## config.mk

```make
export PLATFORM = ihp-sg13g2
export DESIGN_NAME = code_loader_flat
export DESIGN_NICKNAME = d
export VERILOG_FILES = /design/src/rtl/code_loader_if.sv /design/src/rtl/code_loader.sv /design/src/flat_wrapper.sv
export SDC_FILE = /design/constraint.sdc
export NUM_CORES = 1
export LEC_CHECK = 0
export BUFFER_PORTS_ARGS = -buffer_cell sg13g2_buf_2
export CAP_MARGIN = 30
export CORE_ASPECT_RATIO = 1.75
export CORE_MARGIN = 35
export CORE_UTILIZATION = 61
export DETAILED_ROUTE_END_ITERATION = 12
export HOLD_SLACK_MARGIN = 0.03
export PLACE_DENSITY_LB_ADDON = 0.08
export SETUP_SLACK_MARGIN = 0.15
export SYNTH_ARGS = -nofsm -noshare
export SYNTH_HDL_FRONTEND = slang
export SYNTH_SLANG_ARGS = --single-unit
```

## constraint.sdc

```tcl
create_clock -name clk -period 3.01 [get_ports clk]
set_clock_uncertainty 0.2 [all_clocks]
set_input_delay 0.4515 -clock clk [delete_from_list [all_inputs] [get_ports clk]]
set_output_delay 0.4515 -clock clk [all_outputs]
set_load 0.1 [all_outputs]
```

## src/rtl/code_loader_if.sv

```systemverilog
// ---------------------------------------------------------------------------
// code_loader_if : byte-stream and code-memory write bus for code_loader.
//   master : stream source / observer (drives start, byte_in, byte_valid)
//   slave  : loader (drives byte_ready, memory write port and status)
//   start        begin a load session
//   byte_in      stream byte, qualified by byte_valid / byte_ready
//   write_select memory write address, mem_data write data, mem_select strobe
//   busy/done/error/words_loaded session status
// ---------------------------------------------------------------------------
interface code_loader_if #(
   parameter int unsigned ADDR_W = 6
);
   logic              start;
   logic [7:0]        byte_in;
   logic              byte_valid;
   logic              byte_ready;
   logic [ADDR_W-1:0] write_select;
   logic [15:0]       mem_data;
   logic              mem_select;
   logic              busy;
   logic              done;
   logic              error;
   logic [ADDR_W:0]   words_loaded;

   modport master (
      output start, byte_in, byte_valid,
      input  byte_ready, write_select, mem_data, mem_select,
             busy, done, error, words_loaded
   );

   modport slave (
      input  start, byte_in, byte_valid,
      output byte_ready, write_select, mem_data, mem_select,
             busy, done, error, words_loaded
   );
endinterface

```

## src/rtl/code_loader.sv

```systemverilog
// ---------------------------------------------------------------------------
// code_loader : fills the code memory from a length-prefixed big-endian byte
// stream (N, then N words as hi/lo byte pairs) and drives its write port.
//   clk   : rising-edge clock
//   rst_n : synchronous active-low reset
//   bus   : code_loader_if.slave (stream handshake, memory write, status)
// Optional feature macro: CODE_LOADER_CHECKSUM_EN
//   defined   -> a trailing XOR checksum byte is checked before DONE
//   undefined -> the last write goes straight to DONE
// ---------------------------------------------------------------------------
module code_loader #(
   parameter int unsigned ADDR_W = 6
) (
   input logic          clk,
   input logic          rst_n,
   code_loader_if.slave bus
);

   localparam int unsigned CNT_W = ADDR_W + 1;
   localparam int unsigned DEPTH = 32'd1 << ADDR_W;

   typedef enum logic [2:0] {
      S_IDLE, S_LEN, S_HI, S_LO, S_WR, S_CHK, S_DONE, S_ERR
   } state_t;

   state_t            state_q;
   logic [7:0]        len_q;
   logic [CNT_W-1:0]  cnt_q;
   logic [ADDR_W-1:0] wsel_q;
   logic [15:0]       data_q;
   logic              strobe_q;
   logic              ready_q;
   logic              busy_q;
   logic              done_q;
   logic              error_q;
`ifdef CODE_LOADER_CHECKSUM_EN
   logic [7:0]        csum_q;
`endif

   logic xfer;
   logic len_bad;
   logic last_word;

   // byte handshake; ready_q is only high in LEN/HI/LO/CHK
   assign xfer      = bus.byte_valid & ready_q;
   assign len_bad   = (bus.byte_in == 8'd0) || (32'(bus.byte_in) > DEPTH);
   // cnt_q doubles as the write address k and as words_loaded
   assign last_word = (32'(cnt_q) + 32'd1) == 32'(len_q);

   // Loader FSM; every output is a register updated with the transition.
   always_ff @(posedge clk) begin
      if (!rst_n) begin
         state_q  <= S_IDLE;
         len_q    <= '0;
         cnt_q    <= '0;
         wsel_q   <= '0;
         data_q   <= '0;
         strobe_q <= 1'b0;
         ready_q  <= 1'b0;
         busy_q   <= 1'b0;
         done_q   <= 1'b0;
         error_q  <= 1'b0;
`ifdef CODE_LOADER_CHECKSUM_EN
         csum_q   <= '0;
`endif
      end else begin
         strobe_q <= 1'b0;
         unique case (state_q)
            S_IDLE, S_DONE, S_ERR: begin
               if (bus.start) begin
                  state_q <= S_LEN;
                  len_q   <= '0;
                  cnt_q   <= '0;
                  done_q  <= 1'b0;
                  error_q <= 1'b0;
                  ready_q <= 1'b1;
                  busy_q  <= 1'b1;
`ifdef CODE_LOADER_CHECKSUM_EN
                  csum_q  <= '0;
`endif
               end
            end
            S_LEN: begin
               if (xfer) begin
                  len_q <= bus.byte_in;
`ifdef CODE_LOADER_CHECKSUM_EN
                  csum_q <= bus.byte_in;
`endif
                  if (len_bad) begin
                     state_q <= S_ERR;
                     error_q <= 1'b1;
                     ready_q <= 1'b0;
                     busy_q  <= 1'b0;
                  end else begin
                     state_q <= S_HI;
                  end
               end
            end
            S_HI: begin
               if (xfer) begin
                  data_q[15:8] <= bus.byte_in;
`ifdef CODE_LOADER_CHECKSUM_EN
                  csum_q <= csum_q ^ bus.byte_in;
`endif
                  state_q <= S_LO;
               end
            end
            S_LO: begin
               // strobe and address go out together in the WR cycle
               if (xfer) begin
                  data_q[7:0] <= bus.byte_in;
`ifdef CODE_LOADER_CHECKSUM_EN
                  csum_q <= csum_q ^ bus.byte_in;
`endif
                  state_q  <= S_WR;
                  ready_q  <= 1'b0;
                  strobe_q <= 1'b1;
                  wsel_q   <= cnt_q[ADDR_W-1:0];
               end
            end
            S_WR: begin
               cnt_q <= cnt_q + CNT_W'(1);
               if (last_word) begin
`ifdef CODE_LOADER_CHECKSUM_EN
                  state_q <= S_CHK;
                  ready_q <= 1'b1;
`else
                  state_q <= S_DONE;
                  done_q  <= 1'b1;
                  busy_q  <= 1'b0;
`endif
               end else begin
                  state_q <= S_HI;
                  ready_q <= 1'b1;
               end
            end
`ifdef CODE_LOADER_CHECKSUM_EN
            S_CHK: begin
               if (xfer) begin
                  ready_q <= 1'b0;
                  busy_q  <= 1'b0;
                  if (csum_q == bus.byte_in) begin
                     state_q <= S_DONE;
                     done_q  <= 1'b1;
                  end else begin
                     state_q <= S_ERR;
                     error_q <= 1'b1;
                  end
               end
            end
`endif
            default: begin
               state_q <= S_IDLE;
               ready_q <= 1'b0;
               busy_q  <= 1'b0;
            end
         endcase
      end
   end

   assign bus.byte_ready   = ready_q;
   assign bus.write_select = wsel_q;
   assign bus.mem_data     = data_q;
   assign bus.mem_select   = strobe_q;
   assign bus.busy         = busy_q;
   assign bus.done         = done_q;
   assign bus.error        = error_q;
   assign bus.words_loaded = cnt_q;

endmodule

```

## src/flat_wrapper.sv

```systemverilog
// flat-port wrapper written by rule: the top's interface ports become plain ports
module code_loader_flat 
#(
   parameter int unsigned ADDR_W = 6
)
  (clk, rst_n, bus_start, bus_byte_in, bus_byte_valid, bus_byte_ready, bus_write_select, bus_mem_data, bus_mem_select, bus_busy, bus_done, bus_error, bus_words_loaded);
  code_loader_if #(.ADDR_W(ADDR_W)) bus_i ();
  input logic clk;
  input logic rst_n;
  input wire logic [$bits(bus_i.start)-1:0] bus_start;
  input wire logic [$bits(bus_i.byte_in)-1:0] bus_byte_in;
  input wire logic [$bits(bus_i.byte_valid)-1:0] bus_byte_valid;
  output wire logic [$bits(bus_i.byte_ready)-1:0] bus_byte_ready;
  output wire logic [$bits(bus_i.write_select)-1:0] bus_write_select;
  output wire logic [$bits(bus_i.mem_data)-1:0] bus_mem_data;
  output wire logic [$bits(bus_i.mem_select)-1:0] bus_mem_select;
  output wire logic [$bits(bus_i.busy)-1:0] bus_busy;
  output wire logic [$bits(bus_i.done)-1:0] bus_done;
  output wire logic [$bits(bus_i.error)-1:0] bus_error;
  output wire logic [$bits(bus_i.words_loaded)-1:0] bus_words_loaded;
  assign bus_i.start = bus_start;
  assign bus_i.byte_in = bus_byte_in;
  assign bus_i.byte_valid = bus_byte_valid;
  assign bus_byte_ready = bus_i.byte_ready;
  assign bus_write_select = bus_i.write_select;
  assign bus_mem_data = bus_i.mem_data;
  assign bus_mem_select = bus_i.mem_select;
  assign bus_busy = bus_i.busy;
  assign bus_done = bus_i.done;
  assign bus_error = bus_i.error;
  assign bus_words_loaded = bus_i.words_loaded;
  code_loader #(.ADDR_W(ADDR_W)) u_core (.clk(clk), .rst_n(rst_n), .bus(bus_i));
endmodule
```

== Word level (Yosys, flattened, before mapping) ==
Index checks and enable logic that the tools add are counted.
Word-level totals
  register bits: 45
  bits of input ports: 12
  output and inout bits: 34
  logic and storage cells: 75
Cells by class
  add/subtract/negate cells: 2
  magnitude comparators: 1
  eq/ne operators: 14
  mux-type cells: 27
  bitwise logic cells: 3
  reduce and logical (&&, ||, !) cells: 17
Operator list (number)
  == test 32 x 8 -> 1 bit: 1
  two-way mux 3 bit: 6
  two-way mux 8 bit: 2
  case mux 8 bit (2 select lines): 1
  case mux 3 bit (5 select lines): 1
  case mux 7 bit (2 select lines): 1
  two-way mux 1 bit: 11
  != test 2 x 1 -> 1 bit, second input constant: 5
  == test 3 bit, second input constant: 3
  adder 7 x 1 -> 8 bit, second input constant: 1
  > comparator 8 x 7 -> 1 bit, second input constant: 1
  zero test 8 bit: 1
  AND reduction 2 bit: 4
  AND reduction 4 bit: 2
  adder 7 x 1 -> 7 bit, second input constant: 1
  two-way mux 7 bit: 1
  == test 3 x 2 -> 1 bit, second input constant: 2
  AND reduction 3 bit: 2
  AND reduction 6 bit: 1
  case mux 1 bit (5 select lines): 1
  AND reduction 5 bit: 1
  != test 2 bit, second input constant: 2
  case mux 1 bit (2 select lines): 2
  case mux 1 bit (4 select lines): 1
  8 further kinds: 10

== Depth between registers and ports, before layout ==
Gate-level depths: netlist of the first run.
  depth in word-level cells: 5
  depth in mapped cells: 8

== Worst setup path before layout of the first run ==
No wires, ideal clock.
  kind: reg-to-reg
  start point: register u_core.cnt_q[0], in the netlist u_core.bus.words_loaded[0]
  end point: register u_core.busy_q, in the netlist u_core.bus.busy
  setup time: 122 ps
  arrival time: 1684 ps
  data required time: 2688 ps
  slack: 1005 ps
  stages on the path, launching flop included: 8
  period minus slack after synthesis: 2005 ps
  cells stage by stage: dfrbpq_1 and3_1 buf_8 nand4_1 mux2_2 nand3b_1 a221oi_1 mux2_1
Between the ends
  cells in the longest elaborated chain, start to end: 4
RTL lines
  start: declaration: RTL line code_loader.sv:28  | logic [CNT_W-1:0] cnt_q;
  start signal: assignment: RTL line code_loader.sv:122  | cnt_q <= cnt_q + CNT_W'(1);
  adder 7 x 1 -> 8 bit: RTL line code_loader.sv:48  | assign last_word = (32'(cnt_q) + 32'd1) == 32'(len_q);
  == test 32 x 8 -> 1 bit: RTL line code_loader.sv:48
  != test 2 x 1 -> 1 bit (no source line)
  AND reduction 5 bit (no source line)
  end signal: assignment: RTL line code_loader.sv:60  | busy_q <= 1'b0;
  end signal: assignment: RTL line code_loader.sv:77  | busy_q <= 1'b1;
  end signal: assignment: RTL line code_loader.sv:93  | busy_q <= 1'b0;
  end: declaration: RTL line code_loader.sv:33  | logic busy_q;
No other way between the ends.
A chain may end at the register's enable or synchronous reset.

== Final worst setup path of the first run ==
  start point: register u_core.cnt_q[1], in the netlist u_core.bus.words_loaded[1]
  end point: register u_core.busy_q, in the netlist u_core.bus.busy
The elaborated chain is that of the path after synthesis.

==> flow_summary.json, run 1 <==
{
  "synthCells": 293,
  "hold_buffers": 0,
  "syn_area_per_cell_um2": 15.46,
  "yosys_register_bits": 45,
  "finalPower_mw": 1.623,
  "clk-insertion-delay-late_ns": 0.23,
  "grt_max_degree": 9,
  "overflow": 0,
  "diodes": 0,
  "cts_resized": 0,
  "die_h_um": 184.0,
  "htree_levels": 3,
  "antenna_found_initial": 0,
  "cts_buffers": 9,
  "cts_buffer_depth": 2,
  "clock_sinks": 45,
  "worstSetupPathType": "reg -> reg",
  "postRouteAntennaNets": 0,
  "track_usage": 0.05162,
  "gp_routability_congestion": 0.5054,
  "fmax_mhz": 534.3,
  "viasPerCell": 5.579,
  "min_period_ns": 1.872,
  "r2r-start": "u_core.bus.words_loaded[1]",
  "yosys-top-cells-count": "47 x a21oi_1, 47 x nand2_1, 45 x dfrbpq_1, 32 x nand2b_1, 12 x o21ai_1",
  "synth_top_area_frac": 0.4866,
  "syn2layout_area_growth_pct": 18.54,
  "reg2reg_slack_ns": 1.14,
  "arrival_ns": 1.78,
  "grt_pass1_wl_um": 13990,
  "power_density_nw_per_um2": 302.2,
  "crit_path_end_kind": "register",
  "drc": 0,
  "drv_slew": 0,
  "worstSetupEndpoint": "u_core.bus.busy",
  "worstMarginPinSlew_ns": 0.3299,
  "pre_cts_ws_ns": 1.166,
  "ys.warnings.count": 1,
  "place_hpwl_um": 7461,
  "critPathSlowestCell": "nand4_1",
  "die_area_um2": 24870,
  "ys.flop_type": "dfrbpq_1",
  "wirelength_um": 9146,
  "ioPinCount": 46,
  "reg2reg_depth": 6,
  "wl_metal2_um": 5243,
  "p_leak_nw": 129.1,
  "utilization": 0.7561,
  "relSlewSlack": 0.8684,
  "cp.required_ns": 2.92,
  "synth_top_area_cell": "dfrbpq_1",
  "synth_area_um2": 4531,
  "clk_pin_slew_ns": 0.05,
  "slowest_delay_ns": 0.30,
  "cts_root_buf": "buf_4",
  "fin_tns_setup_ns": 0,
  "r2r-end": "u_core.bus.busy",
  "netlist_top_cells_area": "dfrbpq_1 49%, a21oi_1 9.4%, nand2_1 7.5%",
  "path_max_fanout": 8,
  "wl_per_cell_um": 23.04,
  "drv_cap": 0,
  "first_global_vias": 2147,
  "setup_viol": 0,
  "yosysSeqAreaShare": 0.4866,
  "die_x_um": 135.1,
  "status": "completed",
  "firstDrtPassIters": 4,
  "path_delay_family": "simple AND/OR/NAND/NOR gates",
  "setup_slack_ns": 1.138,
  "finalHoldViolCount": 0,
  "rsz0062_at_grt": "false",
  "drv_fanout": 0,
  "start_util": 0.6378,
  "routed-wl-metal4_um": 412,
  "wl_metal3_um": 3491,
  "whs_path_depth": 2,
  "numPortBuffers": 45,
  "taps": 0,
  "ys_types": 31,
  "rows": 29,
  "finalCritPeriodShare": 0.6219,
  "crit_cells": 6,
  "final_layout_size_suffix_gt1_frac": 0.1436,
  "final_nets": 408,
  "crit_buf_inv": 0,
  "vias": 2215,
  "worstPathCellList": "and3_1 > nand4_1 > mux2_2 > nand3b_1 > a221oi_1 > mux2_1",
  "start_kind": "register",
  "cts_tree": "done",
  "min_path_type": "reg -> reg",
  "ir_drop_v": 0.005317,
  "holdWs_ns": 0.09662,
  "crit_start": "u_core.bus.words_loaded[1]",
  "core_um2": 7103,
  "cts_setup_buffers": 0,
  "drtIter0Drc": 134
}
==> power by group <==
group	switching [mW]	internal [mW]
Sequential	0.0323	0.886
Combinational	0.299	0.162
Clock	0.131	0.113
Total	0.462	1.16
==> cells by family after synthesis <==
kind of cell | count (synthesis) | synth area share
AOI/OAI and AO/OA | 72 | 0.1550
xor gates and xnor gates | 5 | 0.01602
buffers and inverters | 26 | 0.05046
DFF | 45 | 0.4866
muxes | 5 | 0.02042
other | 1 | 0.001602
and+or+nand+nor | 139 | 0.2699
==> worst register-to-register path: cells and delay by family (launching register included) <==
kind | cells | stage delay (ns)
AOI/OAI and AO/OA | 1 | 0.21
and+or+nand+nor | 3 | 0.69
DFF | 1 | 0.26
muxes | 2 | 0.40
==> cell type report <==
class	count	area, µm²
inverter	9	48.99
fill	341	1733
clock buffer	9	130.6
timing repair buffer	65	553.4
tie	45	326.6
multi-input combinational	221	2090
clock inverter	3	16.33
sequential	45	2205
==> layout by cell type (no fill, tap or decap), drive strengths merged <==
| cell type | n |
|---|---|
| a21oi | 47 |
| inv | 12 |
| tiehi | 45 |
| nor4 | 3 |
| a21o | 8 |
| a22oi | 2 |
| or3 | 1 |
| mux2 | 5 |
| nor2b | 4 |
| dfrbpq | 45 |
| and3 | 4 |
| nand2b | 32 |
| nand2 | 47 |
| nand3b | 3 |
| nor3 | 3 |
| or2 | 10 |
| and2 | 8 |
| a221oi | 3 |
| buf | 74 |
| xnor2 | 5 |
| o21ai | 12 |
| nor2 | 12 |
| or4 | 2 |
| nand4 | 5 |
| nand3 | 5 |
==> per-layer routing <==
layer | global-route usage | part of all wire | vias up
Metal5 | 0 | 0 | -
Metal2 | 0.1452 | 0.57 | 968
Metal3 | 0.06902 | 0.38 | 60
Metal4 | 0 | 0.045 | 0
Metal1 | - | - | 1187
==> metrics by stage <==
stage               area (µm²)  std cells
floorplan                 4850        337
global placement          5224        385
detailed placement        5224        385
CTS                       5371        397
global route              5371        397
finish                    5371        397
==> flip-flops by register name, summed over array words and instances, names as in the netlist <==
register,flops
u_core.len_q,8
u_core.bus.words_loaded,7
u_core.bus.mem_select,1
u_core.bus.mem_data,16
u_core.bus.error,1
u_core.bus.done,1
u_core.bus.write_select,6
u_core.bus.byte_ready,1
u_core.bus.busy,1
u_core.state_q,3
==> worst min-delay path by stage <==
stage,from,end,slack (ns)
global placement,u_core.bus.done,u_core.bus.done,0.08
detailed placement,u_core.bus.done,u_core.bus.done,0.09
global route,u_core.bus.done,u_core.bus.done,0.13
finish,u_core.bus.done,u_core.bus.done,0.1
CTS,u_core.bus.done,u_core.bus.done,0.10
floorplan,u_core.len_q[0],u_core.len_q[0],0.08
Power figures use the tool's default switching activity.
==> inputs of run 2 (changes only) <==
- CORE_UTILIZATION: 61 -> 51
- clock period: 3.01 -> 1.7 ns (I/O delays scaled with it)
==> run 2 against run 1 <==
Compared with the run above: non-clock buffer count up 20; setup slack lost 1.0 ns; critical path type unchanged; cell area up 5.0%; highest routed layer unchanged; via count is 2.8% higher; utilization shrank 10 points.
==> flow_summary.json, run 2 (same netlist as run 1, synthesis figures left out) <==
{
  "antenna_found_initial": 0,
  "htree_levels": 3,
  "placed_area_um2": 5265,
  "die_h_um": 194.7,
  "finalInstanceArea_um2": 5641,
  "slowest_delay_ns": 0.21,
  "relSlewSlack": 0.8681,
  "drv_slew": 0,
  "holdWs_ns": 0.04228,
  "final_layout_size_suffix_gt1_frac": 0.1615,
  "finalHoldViolCount": 0,
  "postRouteAntennaNets": 0,
  "taps": 0,
  "rows": 32,
  "worstPathCellList": "buf_2 > xnor2_1 > mux2_1 > o21ai_1 > nand3b_1 > buf_1 > or3_1 > a21o_1",
  "ir_drop_v": 0.005249,
  "numPortBuffers": 45,
  "setup_viol": 0,
  "start_kind": "register",
  "p_leak_nw": 205.9,
  "rsz0062_at_grt": "true",
  "clk-insertion-delay-late_ns": 0.23,
  "path_delay_family": "simple AND/OR/NAND/NOR gates",
  "drv_fanout": 0,
  "start_util": 0.5272,
  "finalCritPeriodShare": 0.9184,
  "clock_sinks": 45,
  "power_density_nw_per_um2": 521.6,
  "syn2layout_area_growth_pct": 24.51,
  "drc": 0,
  "cts_buffers": 9,
  "firstDrtPassIters": 4,
  "cts_root_buf": "buf_4",
  "crit_path_end_kind": "register",
  "status": "completed",
  "overflow": 0,
  "final_nets": 428,
  "clk_pin_slew_ns": 0.05,
  "diodes": 0,
  "critPathSlowestCell": "dfrbpq_2",
  "worstSetupPathType": "reg -> reg",
  "min_path_type": "in -> reg",
  "cts_buffer_depth": 2,
  "top_layer_used": "Metal4",
  "first_global_vias": 2225,
  "gp_routability_congestion": 0.4984,
  "worstMarginPinSlew_ns": 0.3306,
  "wl_per_cell_um": 22.33,
  "fmax_mhz": 640.5,
  "grt_max_degree": 9,
  "track_usage": 0.04695,
  "final_common_cell": "buf_2",
  "wl_metal3_um": 3657,
  "place_hpwl_um": 7460,
  "path_max_fanout": 6,
  "drtIter0Drc": 126,
  "ioPinCount": 46,
  "die_x_um": 141.2,
  "routed-wl-metal4_um": 188,
  "largest_reg_flops": 16,
  "grt_pass1_wl_um": 14460,
  "crit_buf_inv": 2,
  "wirelength_um": 9403,
  "drv_cap": 0,
  "vias": 2277,
  "core_um2": 8593,
  "wl_metal2_um": 5558,
  "cts_tree": "done",
  "arrival_ns": 1.48,
  "die_area_um2": 27500,
  "cp.required_ns": 1.62,
  "viasPerCell": 5.409,
  "min_period_ns": 1.561,
  "final_cell_mix": "48 x buf_2, 47 x nand2_1, 47 x a21oi_1, 45 x tiehi, 39 x dfrbpq_1"
}
-- run 2: worst register-to-register path, stage delays in order (launching register included) --
cell and delay [ns]:
dfrbpq_2 0.21, buf_2 0.09, xnor2_1 0.12, mux2_1 0.19
o21ai_1 0.12, nand3b_1 0.13, buf_1 0.09, or3_1 0.18
a21o_1 0.12
-- run 2: power by group --
part	switching (mW)	total, mW	internal, mW
sequential	0.0668	1.64	1.57
combinational	0.527	0.831	0.304
clock	0.246	0.473	0.226
-- run 2: layout make-up --
type | count | area [µm²]
clock inverter | 3 | 16.33
tie | 45 | 326.6
inverter | 9 | 48.99
fill | 463 | 2952
clock buffer | 13 | 159.7
multi-input combinational | 221 | 2090
timing repair buffer | 85 | 783.8
sequential | 45 | 2215
-- run 2: through the flow --
step / setup slack, ns / TNS, ns / total power, mW / util / cells
final: 0.1387 / 0 / 2.942 / 0.6565 / 421
after global routing: 0.06551 / 0 / 3.083 / 0.6565 / 421
after CTS: 0.1567 / 0 / 2.949 / 0.6484 / 412
after detailed placement: 0.1644 / 0 / 2.465 / 0.6128 / 388
after global placement: 0.1917 / 0 / 2.465 / 0.6128 / 388
after floorplan: -0.07628 / -0.07628 / 2.303 / - / 337
-- run 2: what timing repair did --
| item | 4_1_cts | 5_1_grt |
|---|---|---|
| setup endpoints to repair | 0 | 6 |
| setup buffers | 0 | 9 |
| resized for setup | 0 | 3 |
| hold buffers | 8 | 0 |
| endpoints found under the hold margin | 14 | 0 |
-- run 2: worst paths after layout --
path	startpoint	end	slack [ns]	cells past startpoint
worst max-delay path	u_core.bus.words_loaded[2]	u_core.bus.byte_ready	0.14	8
worst min-delay path	bus_byte_in[0]	u_core.bus.mem_data[8]	0.04	3
worst max register to register	u_core.bus.words_loaded[2]	u_core.bus.byte_ready	0.14	8
worst min register to register	u_core.bus.done	u_core.bus.done	0.10	2
-- run 2: routing by layer --
layer | up-vias | GRT usage
Metal5 | - | 0
Metal4 | 0 | 0
Metal3 | 34 | 0.06610
Metal2 | 1017 | 0.1275
Metal1 | 1226 | -
